===== config.mk =====
export PLATFORM = asap7
export DESIGN_NAME = diffeq_datapath
export DESIGN_NICKNAME = d
export VERILOG_FILES = /design/src/rtl/diffeq_datapath.sv
export SDC_FILE = /design/constraint.sdc
export NUM_CORES = 1
export LEC_CHECK = 0
export BUFFER_PORTS_ARGS = -buffer_cell BUFx3_ASAP7_75t_R
export CORE_MARGIN = 2.5
export CORE_UTILIZATION = 35
export CORNER = TC
export CTS_CLUSTER_SIZE = 8
export DETAILED_ROUTE_END_ITERATION = 8
export HOLD_SLACK_MARGIN = 10.0
export SLEW_MARGIN = 20
export SYNTH_ARGS = -nofsm -noshare
export SYNTH_HDL_FRONTEND = slang
export SYNTH_SLANG_ARGS = --single-unit

===== constraint.sdc =====
# times in ps, capacitances in fF
create_clock -name clk -period 1410 [get_ports clk]
set_clock_uncertainty 20 [all_clocks]
set_input_delay 211.5 -clock clk [delete_from_list [all_inputs] [get_ports clk]]
set_output_delay 211.5 -clock clk [all_outputs]
set_load 1 [all_outputs]

===== src/rtl/diffeq_datapath.sv =====
// diffeq_datapath
//   Datapath of the differential-equation solver. Holds x, dx, u, a, y in
//   signed Q(W-FRAC).FRAC and, once per loop iteration, evaluates
//     x1 = x + dx;  u1 = u - 3*x*u*dx - 3*y*dx;  y1 = y + u*dx
//   as three multiply steps (COMPUTE_1..3) on one shared radix-2 shift-add
//   multiplier, followed by a single commit cycle (COMPUTE_4).
// Ports
//   clk            rising-edge clock
//   reset          asynchronous, active-low
//   state[2:0]     controller state: 0 IDLE,1 READ,2..5 COMPUTE_1..4,6 DONE
//   load_x/dx/u/a  capture data_in while in READ (priority x>dx>a>u)
//   data_in[W-1:0] operand value
//   compute_done   one-cycle pulse once a COMPUTE_1..3 result is registered
//   continue_while combinational signed (x1 < a)
//   x_out,y_out,u_out current x, y, u
module diffeq_datapath #(
  parameter int W    = 16,
  parameter int FRAC = 8
) (
  input  logic         clk,
  input  logic         reset,
  input  logic [2:0]   state,
  input  logic         load_x,
  input  logic         load_dx,
  input  logic         load_u,
  input  logic         load_a,
  input  logic [W-1:0] data_in,
  output logic         compute_done,
  output logic         continue_while,
  output logic [W-1:0] x_out,
  output logic [W-1:0] y_out,
  output logic [W-1:0] u_out
);

  typedef enum logic [2:0] {
    ST_IDLE = 3'd0,
    ST_READ = 3'd1,
    ST_C1   = 3'd2,
    ST_C2   = 3'd3,
    ST_C3   = 3'd4,
    ST_C4   = 3'd5,
    ST_DONE = 3'd6
  } ctrl_t;

  typedef enum logic [1:0] {
    ENG_IDLE,
    ENG_BUSY,
    ENG_PULSE
  } eng_t;

  localparam int CW = $clog2(W) + 1;
  localparam logic [CW-1:0] LAST = CW'(W - 1);

  ctrl_t st;
  eng_t  eng_q, eng_d;

  logic signed [W-1:0] x, dx, u, a, y, x1, t1, t2, t3;
  logic [2:0]          prev_state;
  logic                seen;

  logic [2*W-1:0] acc, mcand, acc_nxt;
  logic [W-1:0]   mplier;
  logic [CW-1:0]  cnt;
  logic           neg;

  logic                entry, is_mul, start, last_iter;
  logic signed [W-1:0] op_a, op_b;
  logic [W-1:0]        mag_a, mag_b;
  logic [W-1:0]        res, res3;

  function automatic logic [W-1:0] mag(input logic signed [W-1:0] v);
    return v[W-1] ? W'(-v) : W'(v);
  endfunction

  assign st = ctrl_t'(state);

  // `seen` suppresses entry detection on the first cycle after reset, so a
  // state already held through reset is not treated as a new step.
  assign entry  = seen && (state != prev_state);
  assign is_mul = (st == ST_C1) || (st == ST_C2) || (st == ST_C3);
  assign start  = entry && is_mul;

  always_comb begin
    op_a = u;
    op_b = dx;
    case (st)
      ST_C2:   begin op_a = x; op_b = t1; end
      ST_C3:   begin op_a = y; op_b = dx; end
      default: ;
    endcase
  end

  assign mag_a   = mag(op_a);
  assign mag_b   = mag(op_b);
  assign acc_nxt = acc + (mplier[0] ? mcand : '0);

  // Sign restore, arithmetic >>>FRAC and truncation to W collapse into one
  // slice because FRAC+W never exceeds the 2W product width.
  assign res  = W'((neg ? -acc_nxt : acc_nxt) >> FRAC);
  assign res3 = (res << 1) + res;

  assign last_iter = (eng_q == ENG_BUSY) && !entry && is_mul && (cnt == LAST);

  always_comb begin
    eng_d = eng_q;
    if (start) begin
      eng_d = ENG_BUSY;
    end else begin
      case (eng_q)
        ENG_BUSY: begin
          if (entry || !is_mul) eng_d = ENG_IDLE;
          else if (cnt == LAST) eng_d = ENG_PULSE;
        end
        default: eng_d = ENG_IDLE;
      endcase
    end
  end

  always_ff @(posedge clk or negedge reset) begin
    if (!reset) eng_q <= ENG_IDLE;
    else        eng_q <= eng_d;
  end

  always_ff @(posedge clk or negedge reset) begin
    if (!reset) begin
      x          <= '0;
      dx         <= '0;
      u          <= '0;
      a          <= '0;
      y          <= '0;
      x1         <= '0;
      t1         <= '0;
      t2         <= '0;
      t3         <= '0;
      prev_state <= '0;
      seen       <= 1'b0;
      acc        <= '0;
      mcand      <= '0;
      mplier     <= '0;
      cnt        <= '0;
      neg        <= 1'b0;
    end else begin
      prev_state <= state;
      seen       <= 1'b1;

      if (st == ST_READ) begin
        if (load_x) begin
          x <= data_in;
          y <= '0;
        end else if (load_dx) begin
          dx <= data_in;
        end else if (load_a) begin
          a <= data_in;
        end else if (load_u) begin
          u <= data_in;
        end
      end

      if (st == ST_C4) begin
        u <= u - t2 - t3;
        y <= y + t1;
        x <= x1;
      end

      if (start && st == ST_C1) x1 <= x + dx;

      // The start cycle already performs the first shift-add iteration so
      // that the W-th iteration lands on the W-th cycle of the state.
      if (start) begin
        acc    <= mag_b[0] ? (2*W)'(mag_a) : '0;
        mcand  <= (2*W)'(mag_a) << 1;
        mplier <= mag_b >> 1;
        cnt    <= CW'(1);
        neg    <= op_a[W-1] ^ op_b[W-1];
      end else if (eng_q == ENG_BUSY) begin
        acc    <= acc_nxt;
        mcand  <= mcand << 1;
        mplier <= mplier >> 1;
        cnt    <= cnt + 1'b1;
      end

      if (last_iter) begin
        case (st)
          ST_C1:   t1 <= res;
          ST_C2:   t2 <= res3;
          ST_C3:   t3 <= res3;
          default: ;
        endcase
      end
    end
  end

  assign compute_done   = (eng_q == ENG_PULSE);
  assign continue_while = (x1 < a);
  assign x_out = x;
  assign y_out = y;
  assign u_out = u;

endmodule


==> run_results.csv, run 1 <==
group,metric,value,unit
route,routed_wl,6420,um
power,leakagePower,205,nW
timing,fmax,1.17,GHz
floorplanning,die_y,32.1,um
synth,syn_area,257,sq um
clocking,cts_buffers,31,
placement,routabilityCongestion,0.592,
final_layout,final_cells,2341,
timing,drv_slew,0,
final_layout,nNetsFinal,2147,
route,dr_wl_m4,619,um
timing,rsz0062_at_grt,"no",
placement,dp_cells,2304,
synth,synth-simple-area-share,0.184,
worst_setup_path,r2r_end,"t3[12]",
clocking,hold_buffers,0,
timing,tightest_slew,257,ps
job,cap_violations,0,
worst_setup_path,path_class,"flip-flop to flip-flop",
floorplanning,design.die.area,1030,sq um
clocking,cts_buffer_depth,3,
timing,setup_viol,0,
final_layout,mostFrequentLayoutCell,"TIEHIx1",
clocking,clock-sinks,218,
synth,ys_warn_count,1,
route,antenna_left,0,
clocking,clk_pin_slew_worst_paths,11,ps
worst_setup_path,r2r_slack,556,ps
final_layout,most-common-layout-cells,"219 x TIEHIx1, 218 x DFFASRHQNx1, 182 x AO21x1",
synth,synth_comb_area_leader,"compound AO/OA/AOI/OAI gates",
grt,grt_pass1_vias,16500,
final_layout,antenna_cells,0,
worst_setup_path,arrival,909,ps
clocking,h-tree-depth,1,
floorplanning,fp.coreArea,722,sq um
final_layout,area_growth,10.0,%
placement,port_buffers,74,
timing,holdWs,40.2,ps
synth,synth.distinct_cells,53,
synth,syn_area_per_cell,0.137,sq um
floorplanning,start_util,0.356,
synth,synthArstFlopShare,1.00,
route,m3_length,3200,um
route,avgViaCountPerCell,8.03,
final_layout,fillers,3490,
synth,synth_cells,1873,
floorplanning,die_width,32.1,um
route,drt_iter0_drc,446,
synth,synth_fa_ha_area_frac,0.0635,
worst_setup_path,critPathCapture,"t3[12]",
final_layout,layout-drive-gt1-share,0.348,
route,wl_per_cell,2.74,um
clocking,cts_resized,0,
floorplanning,pin_count,75,
floorplanning,rows,99,
min_path,hold_class,"flip-flop to flip-flop",
status,status,"completed",
clocking,cts-root-buf,"BUFx8",
worst_setup_path,rr_worst_depth,14,
route,dr.pass1.iters,4,
timing,relSlewSlack,0.198,
power,power_frac_clock,0.146,
power,pwr-share-comb,0.650,
clocking,post-cts-setup-buffers,0,
power,p_seq_frac,0.204,
route,wl_m2,2470,um
timing,fin_setup_tns,0,ps
synth,synth_xor_area_frac,0.108,
timing,min_period,854,ps
power,ir_drop,2.20,mV
grt,overflow,0,
synth,synth_compound_area_frac,0.254,
synth,synth-seq-cells,218,
placement,detailed_place_hpwl,4790,um
grt,grt_max_degree,97,
route,drc,0,
timing,hold_viol,0,
worst_setup_path,crit_required,1465,ps
worst_setup_path,rr_startpoint,"mplier[0]",
timing,fin_crit_sh,0.606,
worst_setup_path,critical_path.startpoint,"mplier[0]",
final_layout,final_util,0.391,
synth,ys_seq_area_frac,0.322,
power,power_density,5530,nW/um^2
worst_setup_path,cp_max_fo,66,
clocking,clk_latency,105,ps
route,dr_total_vias,18800,
grt,grt_pass1_wl,9610,um
clocking,cts_tree,"done",
grt,grt_use_total,0.0722,
power,internal-power,0.882,mW
synth,synth_flop_cell,"DFFASRHQNx1",
power,netSwitchingFraction,0.435,
worst_setup_path,start_kind,"flip-flop",
power,p_switching,0.679,mW
worst_setup_path,cp-end-kind,"flip-flop",
## stage by stage
stage,cell area (sq um),total power [mW],setup WS (ps)
6_report,282,1.56,556
5_1_grt,282,1.62,533
4_1_cts,281,1.56,577
3_5_place_dp,271,1.32,524
3_3_place_gp,271,1.32,536
2_1_floorplan,266,1.21,593
## worst min path at each step
stage	start	to	slack (ps)	depth (start not counted)
after detailed placement	mplier[13]	mplier[13]	40	1
after CTS	mplier[13]	mplier[13]	39	1
after global routing	mplier[13]	mplier[13]	43	1
final	mplier[13]	mplier[13]	40	1
after floorplan	mplier[13]	mplier[13]	37	1
after global placement	mplier[13]	mplier[13]	39	1
## Yosys cell counts (12+ instances only)
library cell	instances	area, sq um
OR3x1	72	6.30
DFFASRHQNx1	218	82.6
BUFx2	97	7.07
XOR2x2	45	7.22
AO21x1	182	15.9
OR4x1	25	2.55
AND4x1	12	1.22
INVx1	181	7.92
AND3x1	55	4.81
AO222x2	18	3.15
OA22x2	26	3.79
XNOR2x2	117	18.8
OA211x2	59	6.88
OR2x2	41	3.59
AND2x2	71	6.21
OA21x2	108	11.0
AOI21x1	46	5.37
NAND2x1	116	10.1
NOR2x1	78	6.82
FAx1	29	5.92
OAI21x1	36	4.20
MAJx2	79	10.4
AO221x1	12	1.75
## critical path: stages, from the launching register on
cell and delay [ps]:
DFFASRHQNx1 113, BUFx3 98, INVx1 75, NAND2x1 40
AND2x4 29, XNOR2x2 39, AO211x2 30, OR5x1 67
OA31x2 32, XNOR2x2 51, OR4x1 45, OA211x2 47
AO221x1 40, AOI21x1 22, OA31x2 31
## metal layers
layer,share of wire,vias to the layer above,track usage
M6,0,0,0
M4,0.096,118,0.0159
M7,0,-,0
M2,0.38,10900,0.172
M1,-,6639,-
M3,0.50,1144,0.150
M5,0.020,0,0.0115
## power by group through the flow
stage               registers (mW)  clock network, mW  logic, mW
CTS                          0.318              0.231       1.01
floorplan                    0.280                  0      0.927
global placement             0.321                  0      0.997
finish                       0.319              0.228       1.01
detailed placement           0.321                  0       1.00
global route                 0.324              0.238       1.06
## sequential cells by signal (all words and copies together), names as in the netlist
register,flops
acc,24
mcand,23
a,16
dx,16
t1,16
t2,16
t3,16
u_out,16
x1,16
x_out,16
y_out,16
mplier,15
cnt,5
prev_state,3
eng_q,2
neg,1
seen,1
## layout make-up
| class | instances | area, sq um | area share |
|---|---|---|---|
| Multi-Input combinational cell | 1352 | 156 | 0.553 |
| Sequential cell | 218 | 82.6 | 0.293 |
| Tie cell | 219 | 9.58 | 0.0339 |
| Clock buffer | 31 | 9.51 | 0.0337 |
| Timing Repair Buffer | 89 | 8.66 | 0.0307 |
| Inverter | 182 | 7.98 | 0.0282 |
| Tap cell | 248 | 7.23 | 0.0256 |
| Clock inverter | 2 | 0.539 | 0.00191 |
## logic make-up (layout without fill, tap and decap cells)
group,count (synthesis),in the layout
compound gates,561,561
simple gates,511,511
buf+inv,302,304
flops,218,218
xor+xnor,172,172
fa+ha+maj,108,108
other cells,1,219
Power figures use the tool's default switching activity.
==> run 2, diff against run 1 <==
==> constraint.sdc (replaced) <==
# times in ps, capacitances in fF
create_clock -name clk -period 740 [get_ports clk]
set_clock_uncertainty 20 [all_clocks]
set_input_delay 111 -clock clk [delete_from_list [all_inputs] [get_ports clk]]
set_output_delay 111 -clock clk [all_outputs]
set_load 1 [all_outputs]
==> run 2 against run 1 <==
Design area is 2.3% higher. Worst setup slack worse by 550 ps. Core utilization rose by 0.89 points. Register-to-register slack got worse by 550 ps. Non-clock buffer count grew 78. Fmax grew 17%. Sequential power is 88% higher. Count of clock-buffer cells in the layout unchanged. Worst hold slack worse by 27 ps. Largest cell class unchanged. Largest power group unchanged.
==> run_results.csv, run 2 (same netlist as run 1, synthesis figures left out) <==
group,metric,value,unit
grt,grt_max_degree,105,
floorplanning,design.die.area,1030,sq um
worst_setup_path,path_class,"flip-flop to flip-flop",
final_layout,regMostFlops,"acc",
worst_setup_path,crit_required,796,ps
route,avgViaCountPerCell,7.94,
grt,grt_pass1_wl,9590,um
status,status,"completed",
clocking,cts_buffer_depth,3,
floorplanning,rows,99,
worst_setup_path,cp-end-kind,"flip-flop",
placement,port_buffers,74,
clocking,cts_tree,"done",
worst_setup_path,cp_max_fo,79,
min_path,hold_class,"primary input to asynchronous set/reset pin",
timing,holdWs,13.3,ps
clocking,cts_resized,0,
route,drt_iter0_drc,461,
floorplanning,pin_count,75,
worst_setup_path,rr_worst_depth,15,
grt,grt_pass1_vias,16800,
final_layout,final_util,0.400,
power,power_density,10800,nW/um^2
final_layout,nNetsFinal,2225,
power,leakagePower,214,nW
timing,rsz0062_at_grt,"no",
final_layout,most-common-layout-cells,"219 x TIEHIx1, 218 x DFFASRHQNx1, 182 x AO21x1",
clocking,clock-sinks,218,
final_layout,largestRegisters,"acc: 24 flops, mcand: 23 flops",
worst_setup_path,rr_startpoint,"mplier[0]",
clocking,clk_pin_slew_worst_paths,11,ps
grt,grt_use_total,0.0716,
worst_setup_path,arrival,789,ps
final_layout,mostFrequentLayoutCell,"TIEHIx1",
floorplanning,die_y,32.1,um
timing,fmax,1.36,GHz
timing,tightest_slew,246,ps
worst_setup_path,r2r_end,"t2[13]",
clocking,h-tree-depth,1,
clocking,clk_latency,106,ps
timing,fin_setup_tns,0,ps
timing,relSlewSlack,0.231,
timing,drv_slew,0,
floorplanning,start_util,0.356,
worst_setup_path,r2r_slack,7,ps
timing,fin_crit_sh,0.991,
job,cap_violations,0,
route,wl_per_cell,2.66,um
floorplanning,die_width,32.1,um
clocking,cts-root-buf,"BUFx8",
final_layout,layout-drive-gt1-share,0.372,
timing,hold_viol,0,
route,dr_total_vias,19200,
final_layout,largest_reg_flops,24,
route,dr.pass1.iters,4,
final_layout,antenna_cells,0,
placement,detailed_place_hpwl,4870,um
floorplanning,fp.coreArea,722,sq um
power,ir_drop,4.46,mV
route,routed_wl,6440,um
timing,min_period,733,ps
grt,overflow,0,
route,antenna_left,0,
route,drc,0,
final_layout,area_growth,12.5,%
worst_setup_path,start_kind,"flip-flop",
timing,setup_viol,0,
clocking,cts_buffers,31,
placement,routabilityCongestion,0.585,
-- run 2: cell count changes in the layout (fill, tap and decap cells not counted) --
cell    before  now
BUFx24       2    0
AND5x1       8    7
BUFx3       84  149
BUFx10       0    1
AND5x2       1    2
INVx2        1    2
INVx1      181  180
BUFx2        0   11
BUFx6f       3    6
-- run 2: where the power goes --
part	total, mW	internal (mW)	switching [mW]
sequential	0.601	0.451	0.150
combinational	2.09	1.07	1.01
clock	0.436	0.275	0.161
-- run 2: routing by layer --
metal | GRT usage | vias up | routed length [um]
M7 | 0 | - | 0
M2 | 0.169 | 11100 | 2440
M3 | 0.149 | 1158 | 3210
M4 | 0.0155 | 114 | 635
M6 | 0 | 0 | 0
M5 | 0.0128 | 0 | 149
M1 | - | 6797 | -
-- run 2: layout make-up --
type                       instances  area (sq um)
clock buffer                      31          9.51
clock inverter                     2         0.539
fill                            3438           433
inverter                         182          7.99
multi-input combinational       1352           156
sequential                       218          82.6
tap                              248          7.23
tie                              219          9.58
timing repair buffer             167          14.9
-- run 2: worst max path at each step --
stage | slack (ps) | cells after the start | end | from
after floorplan | -36 | 21 | t2[15] | mplier[0]
after global placement | 30 | 16 | t2[15] | mplier[0]
after detailed placement | 25 | 17 | t3[13] | mplier[0]
after CTS | 11 | 17 | t2[13] | mplier[0]
after global routing | 0.7 | 15 | t3[13] | mplier[0]
final | 7 | 15 | t2[13] | mplier[0]
-- run 2: worst max-delay path, stage by stage, from the launching register on --
cell         delay, ps
DFFASRHQNx1         76
BUFx6f              42
OR5x1               66
AO33x2              48
OA221x2             42
NAND2x2             19
XNOR2x2             45
AO21x1              30
OR5x1               61
OAI21x1             27
XNOR2x2             50
BUFx3               25
NAND2x1             10
OR4x1               17
AND4x1              38
OA31x2              32
-- run 2: per-stage QoR --
step / power (mW) / cells / worst slack (ps) / cell area (sq um)
2_1_floorplan: 2.31 / 2091 / -35.9 / 267
3_3_place_gp: 2.66 / 2374 / 30.2 / 278
3_5_place_dp: 2.67 / 2374 / 24.6 / 278
4_1_cts: 3.12 / 2418 / 11.5 / 289
5_1_grt: 3.24 / 2419 / 0.717 / 289
6_report: 3.12 / 2419 / 6.86 / 289
-- run 2: timing repair --
action,4_1_cts,5_1_grt
hold buffers,11,0
setup buffers,0,1
hold endpoints to repair,21,0
setup endpoints to repair,0,12
==> run 3, diff against run 2 <==
==> constraint.sdc (replaced) <==
# times in ps, capacitances in fF
create_clock -name clk -period 740 [get_ports clk]
set_clock_uncertainty 20 [all_clocks]
set_input_delay 74 -clock clk [delete_from_list [all_inputs] [get_ports clk]]
set_output_delay 74 -clock clk [all_outputs]
set_load 1 [all_outputs]
==> run 3 against run 2 <==
Die area unchanged. Sequential power hardly changed. Global-route usage up 0.20 points. Worst hold slack better by 3.0 ps. Worst setup slack got worse by 6.8 ps. Combinational power about the same. Routed wire length is 2.5% higher. Design area is 2.0% higher. Final cell count increased by 2.3%. Sequential share of layout area decreased by 0.56 points. Critical endpoint is now t3[13]. Largest cell class unchanged. Highest routed layer unchanged.
==> run_results.csv, run 3 (same netlist as run 1, synthesis figures left out) <==
group,metric,value,unit
timing,rsz0062_at_grt,"no",
final_layout,final_util,0.408,
worst_setup_path,arrival,794,ps
placement,port_buffers,74,
clocking,h-tree-depth,1,
placement,detailed_place_hpwl,4890,um
final_layout,most-common-layout-cells,"219 x TIEHIx1, 218 x DFFASRHQNx1, 182 x AO21x1",
worst_setup_path,critPathMaxStageDelay,70,ps
timing,tightest_slew,212,ps
worst_setup_path,crit_chain,"BUFx3, BUFx10, OR5x1, AO33x2, OA221x2, NAND2x2, AOI211x1, AO21x1, OR5x1, OAI21x1, XNOR2x2, BUFx6f, XNOR2x2, AND4x1, OA31x2",
timing,min_period,740,ps
timing,drv_slew,0,
clocking,cts_tree,"done",
power,leakagePower,221,nW
route,wl_per_cell,2.67,um
floorplanning,design.die.area,1030,sq um
timing,fmax,1.35,GHz
placement,place_ws,18.3,ps
route,drc,0,
floorplanning,die_y,32.1,um
timing,layout_setup_ws,0.0708,ps
final_layout,regMostFlops,"acc",
grt,grt_max_degree,116,
worst_setup_path,cp-end-kind,"flip-flop",
route,dr_total_vias,19400,
grt,grt_use_total,0.0736,
worst_setup_path,crit_family,"compound AO/OA/AOI/OAI gates",
final_layout,antenna_cells,0,
route,drt_iter0_drc,474,
timing,setup_viol,0,
job,cap_violations,0,
clocking,cts-root-buf,"BUFx8",
final_layout,largest_reg_flops,24,
status,status,"completed",
worst_setup_path,crit_slowest_cell,"DFFASRHQNx1",
floorplanning,die_width,32.1,um
min_path,hold_class,"primary input to flip-flop",
clocking,cts_buffers,31,
clocking,cts_buffer_depth,3,
final_layout,nNetsFinal,2281,
floorplanning,pin_count,75,
worst_setup_path,crit_required,794,ps
route,antenna_left,0,
route,avgViaCountPerCell,7.83,
power,ir_drop,4.49,mV
grt,grt_pass1_vias,17100,
floorplanning,fp.coreArea,722,sq um
route,dr.pass1.iters,4,
final_layout,largestRegisters,"acc: 24 flops, mcand: 23 flops",
timing,fin_crit_sh,1.00,
floorplanning,start_util,0.356,
worst_setup_path,cp_num_buf_inv,3,
final_layout,area_growth,14.8,%
final_layout,layout-drive-gt1-share,0.388,
final_layout,mostFrequentLayoutCell,"TIEHIx1",
timing,relSlewSlack,0.338,
timing,hold_viol,0,
worst_setup_path,cp_max_fo,79,
timing,fin_setup_tns,0,ps
worst_setup_path,start_kind,"flip-flop",
placement,routabilityCongestion,0.584,
clocking,clk_pin_slew_worst_paths,12,ps
clocking,clk_latency,106,ps
grt,overflow,0,
grt,grt_pass1_wl,9860,um
power,power_density,10700,nW/um^2
clocking,clock-sinks,218,
worst_setup_path,path_class,"flip-flop to flip-flop",
floorplanning,rows,99,
route,routed_wl,6600,um
-- run 3: changes by cell type in the layout (fill, tap and decap cells not counted) --
cell,before,now
BUFx6f,6,11
BUFx10,1,2
BUFx8,3,4
BUFx24,0,3
BUFx2,11,61
BUFx3,149,145
-- run 3: worst paths after layout --
kind / slack (ps) / to / start / depth (start not counted)
worst max-delay path: 0.07 / t3[13] / mplier[0] / 15
worst min-delay path: 16 / dx[11] / data_in[11] / 4
worst max register to register: 0.07 / t3[13] / mplier[0] / 15
worst min register to register: 39 / mplier[13] / mplier[13] / 1
max in group asynchronous: 503 / mcand[17] / reset / 8
min in group asynchronous: 27 / x_out[0] / reset / 6
-- run 3: tightest hold or removal path: stages --
cell and delay, ps:
BUFx2 15, BUFx3 19, BUFx2 22, AO21x1 21
-- run 3: final cells by class --
cell class	count	area, sq um
well taps	248	7.23
clock buffers	31	9.51
multi-input cells	1352	156
inverters	182	7.99
clock inverters	2	0.539
flip-flops and latches	218	82.6
repair buffers	223	20.6
fillers	3514	427
tie cells	219	9.58
-- run 3: repair_timing --
item	in CTS	in global routing
hold endpoints to repair	174	1
hold buffers	61	1
setup endpoints to repair	0	12
setup buffers	0	2
-- run 3: per-stage QoR --
stage | hold slack, ps | total power [mW] | instances | instance area, sq um
after detailed placement | 39.0 | 2.69 | 2375 | 278
after floorplan | 32.8 | 2.31 | 2091 | 267
after global routing | 12.1 | 3.26 | 2475 | 295
after CTS | 10.2 | 3.14 | 2469 | 293
after global placement | 38.6 | 2.68 | 2373 | 278
final | 16.3 | 3.15 | 2475 | 295
-- run 3: where the power goes --
group          switching, mW  total, mW  internal [mW]  leakage (nW)
sequential             0.150      0.601          0.451          39.7
clock                  0.161      0.436          0.275          15.6
combinational           1.02       2.12           1.09           166
-- run 3: per-layer routing --
metal	vias to the layer above	share of wire	routed length, um	track usage
M4	107	0.091	599	0.0132
M1	6907	-	-	-
M2	11300	0.38	2510	0.175
M5	0	0.023	150	0.0130
M3	1095	0.51	3330	0.154
M6	0	0	0	0
M7	-	0	0	0
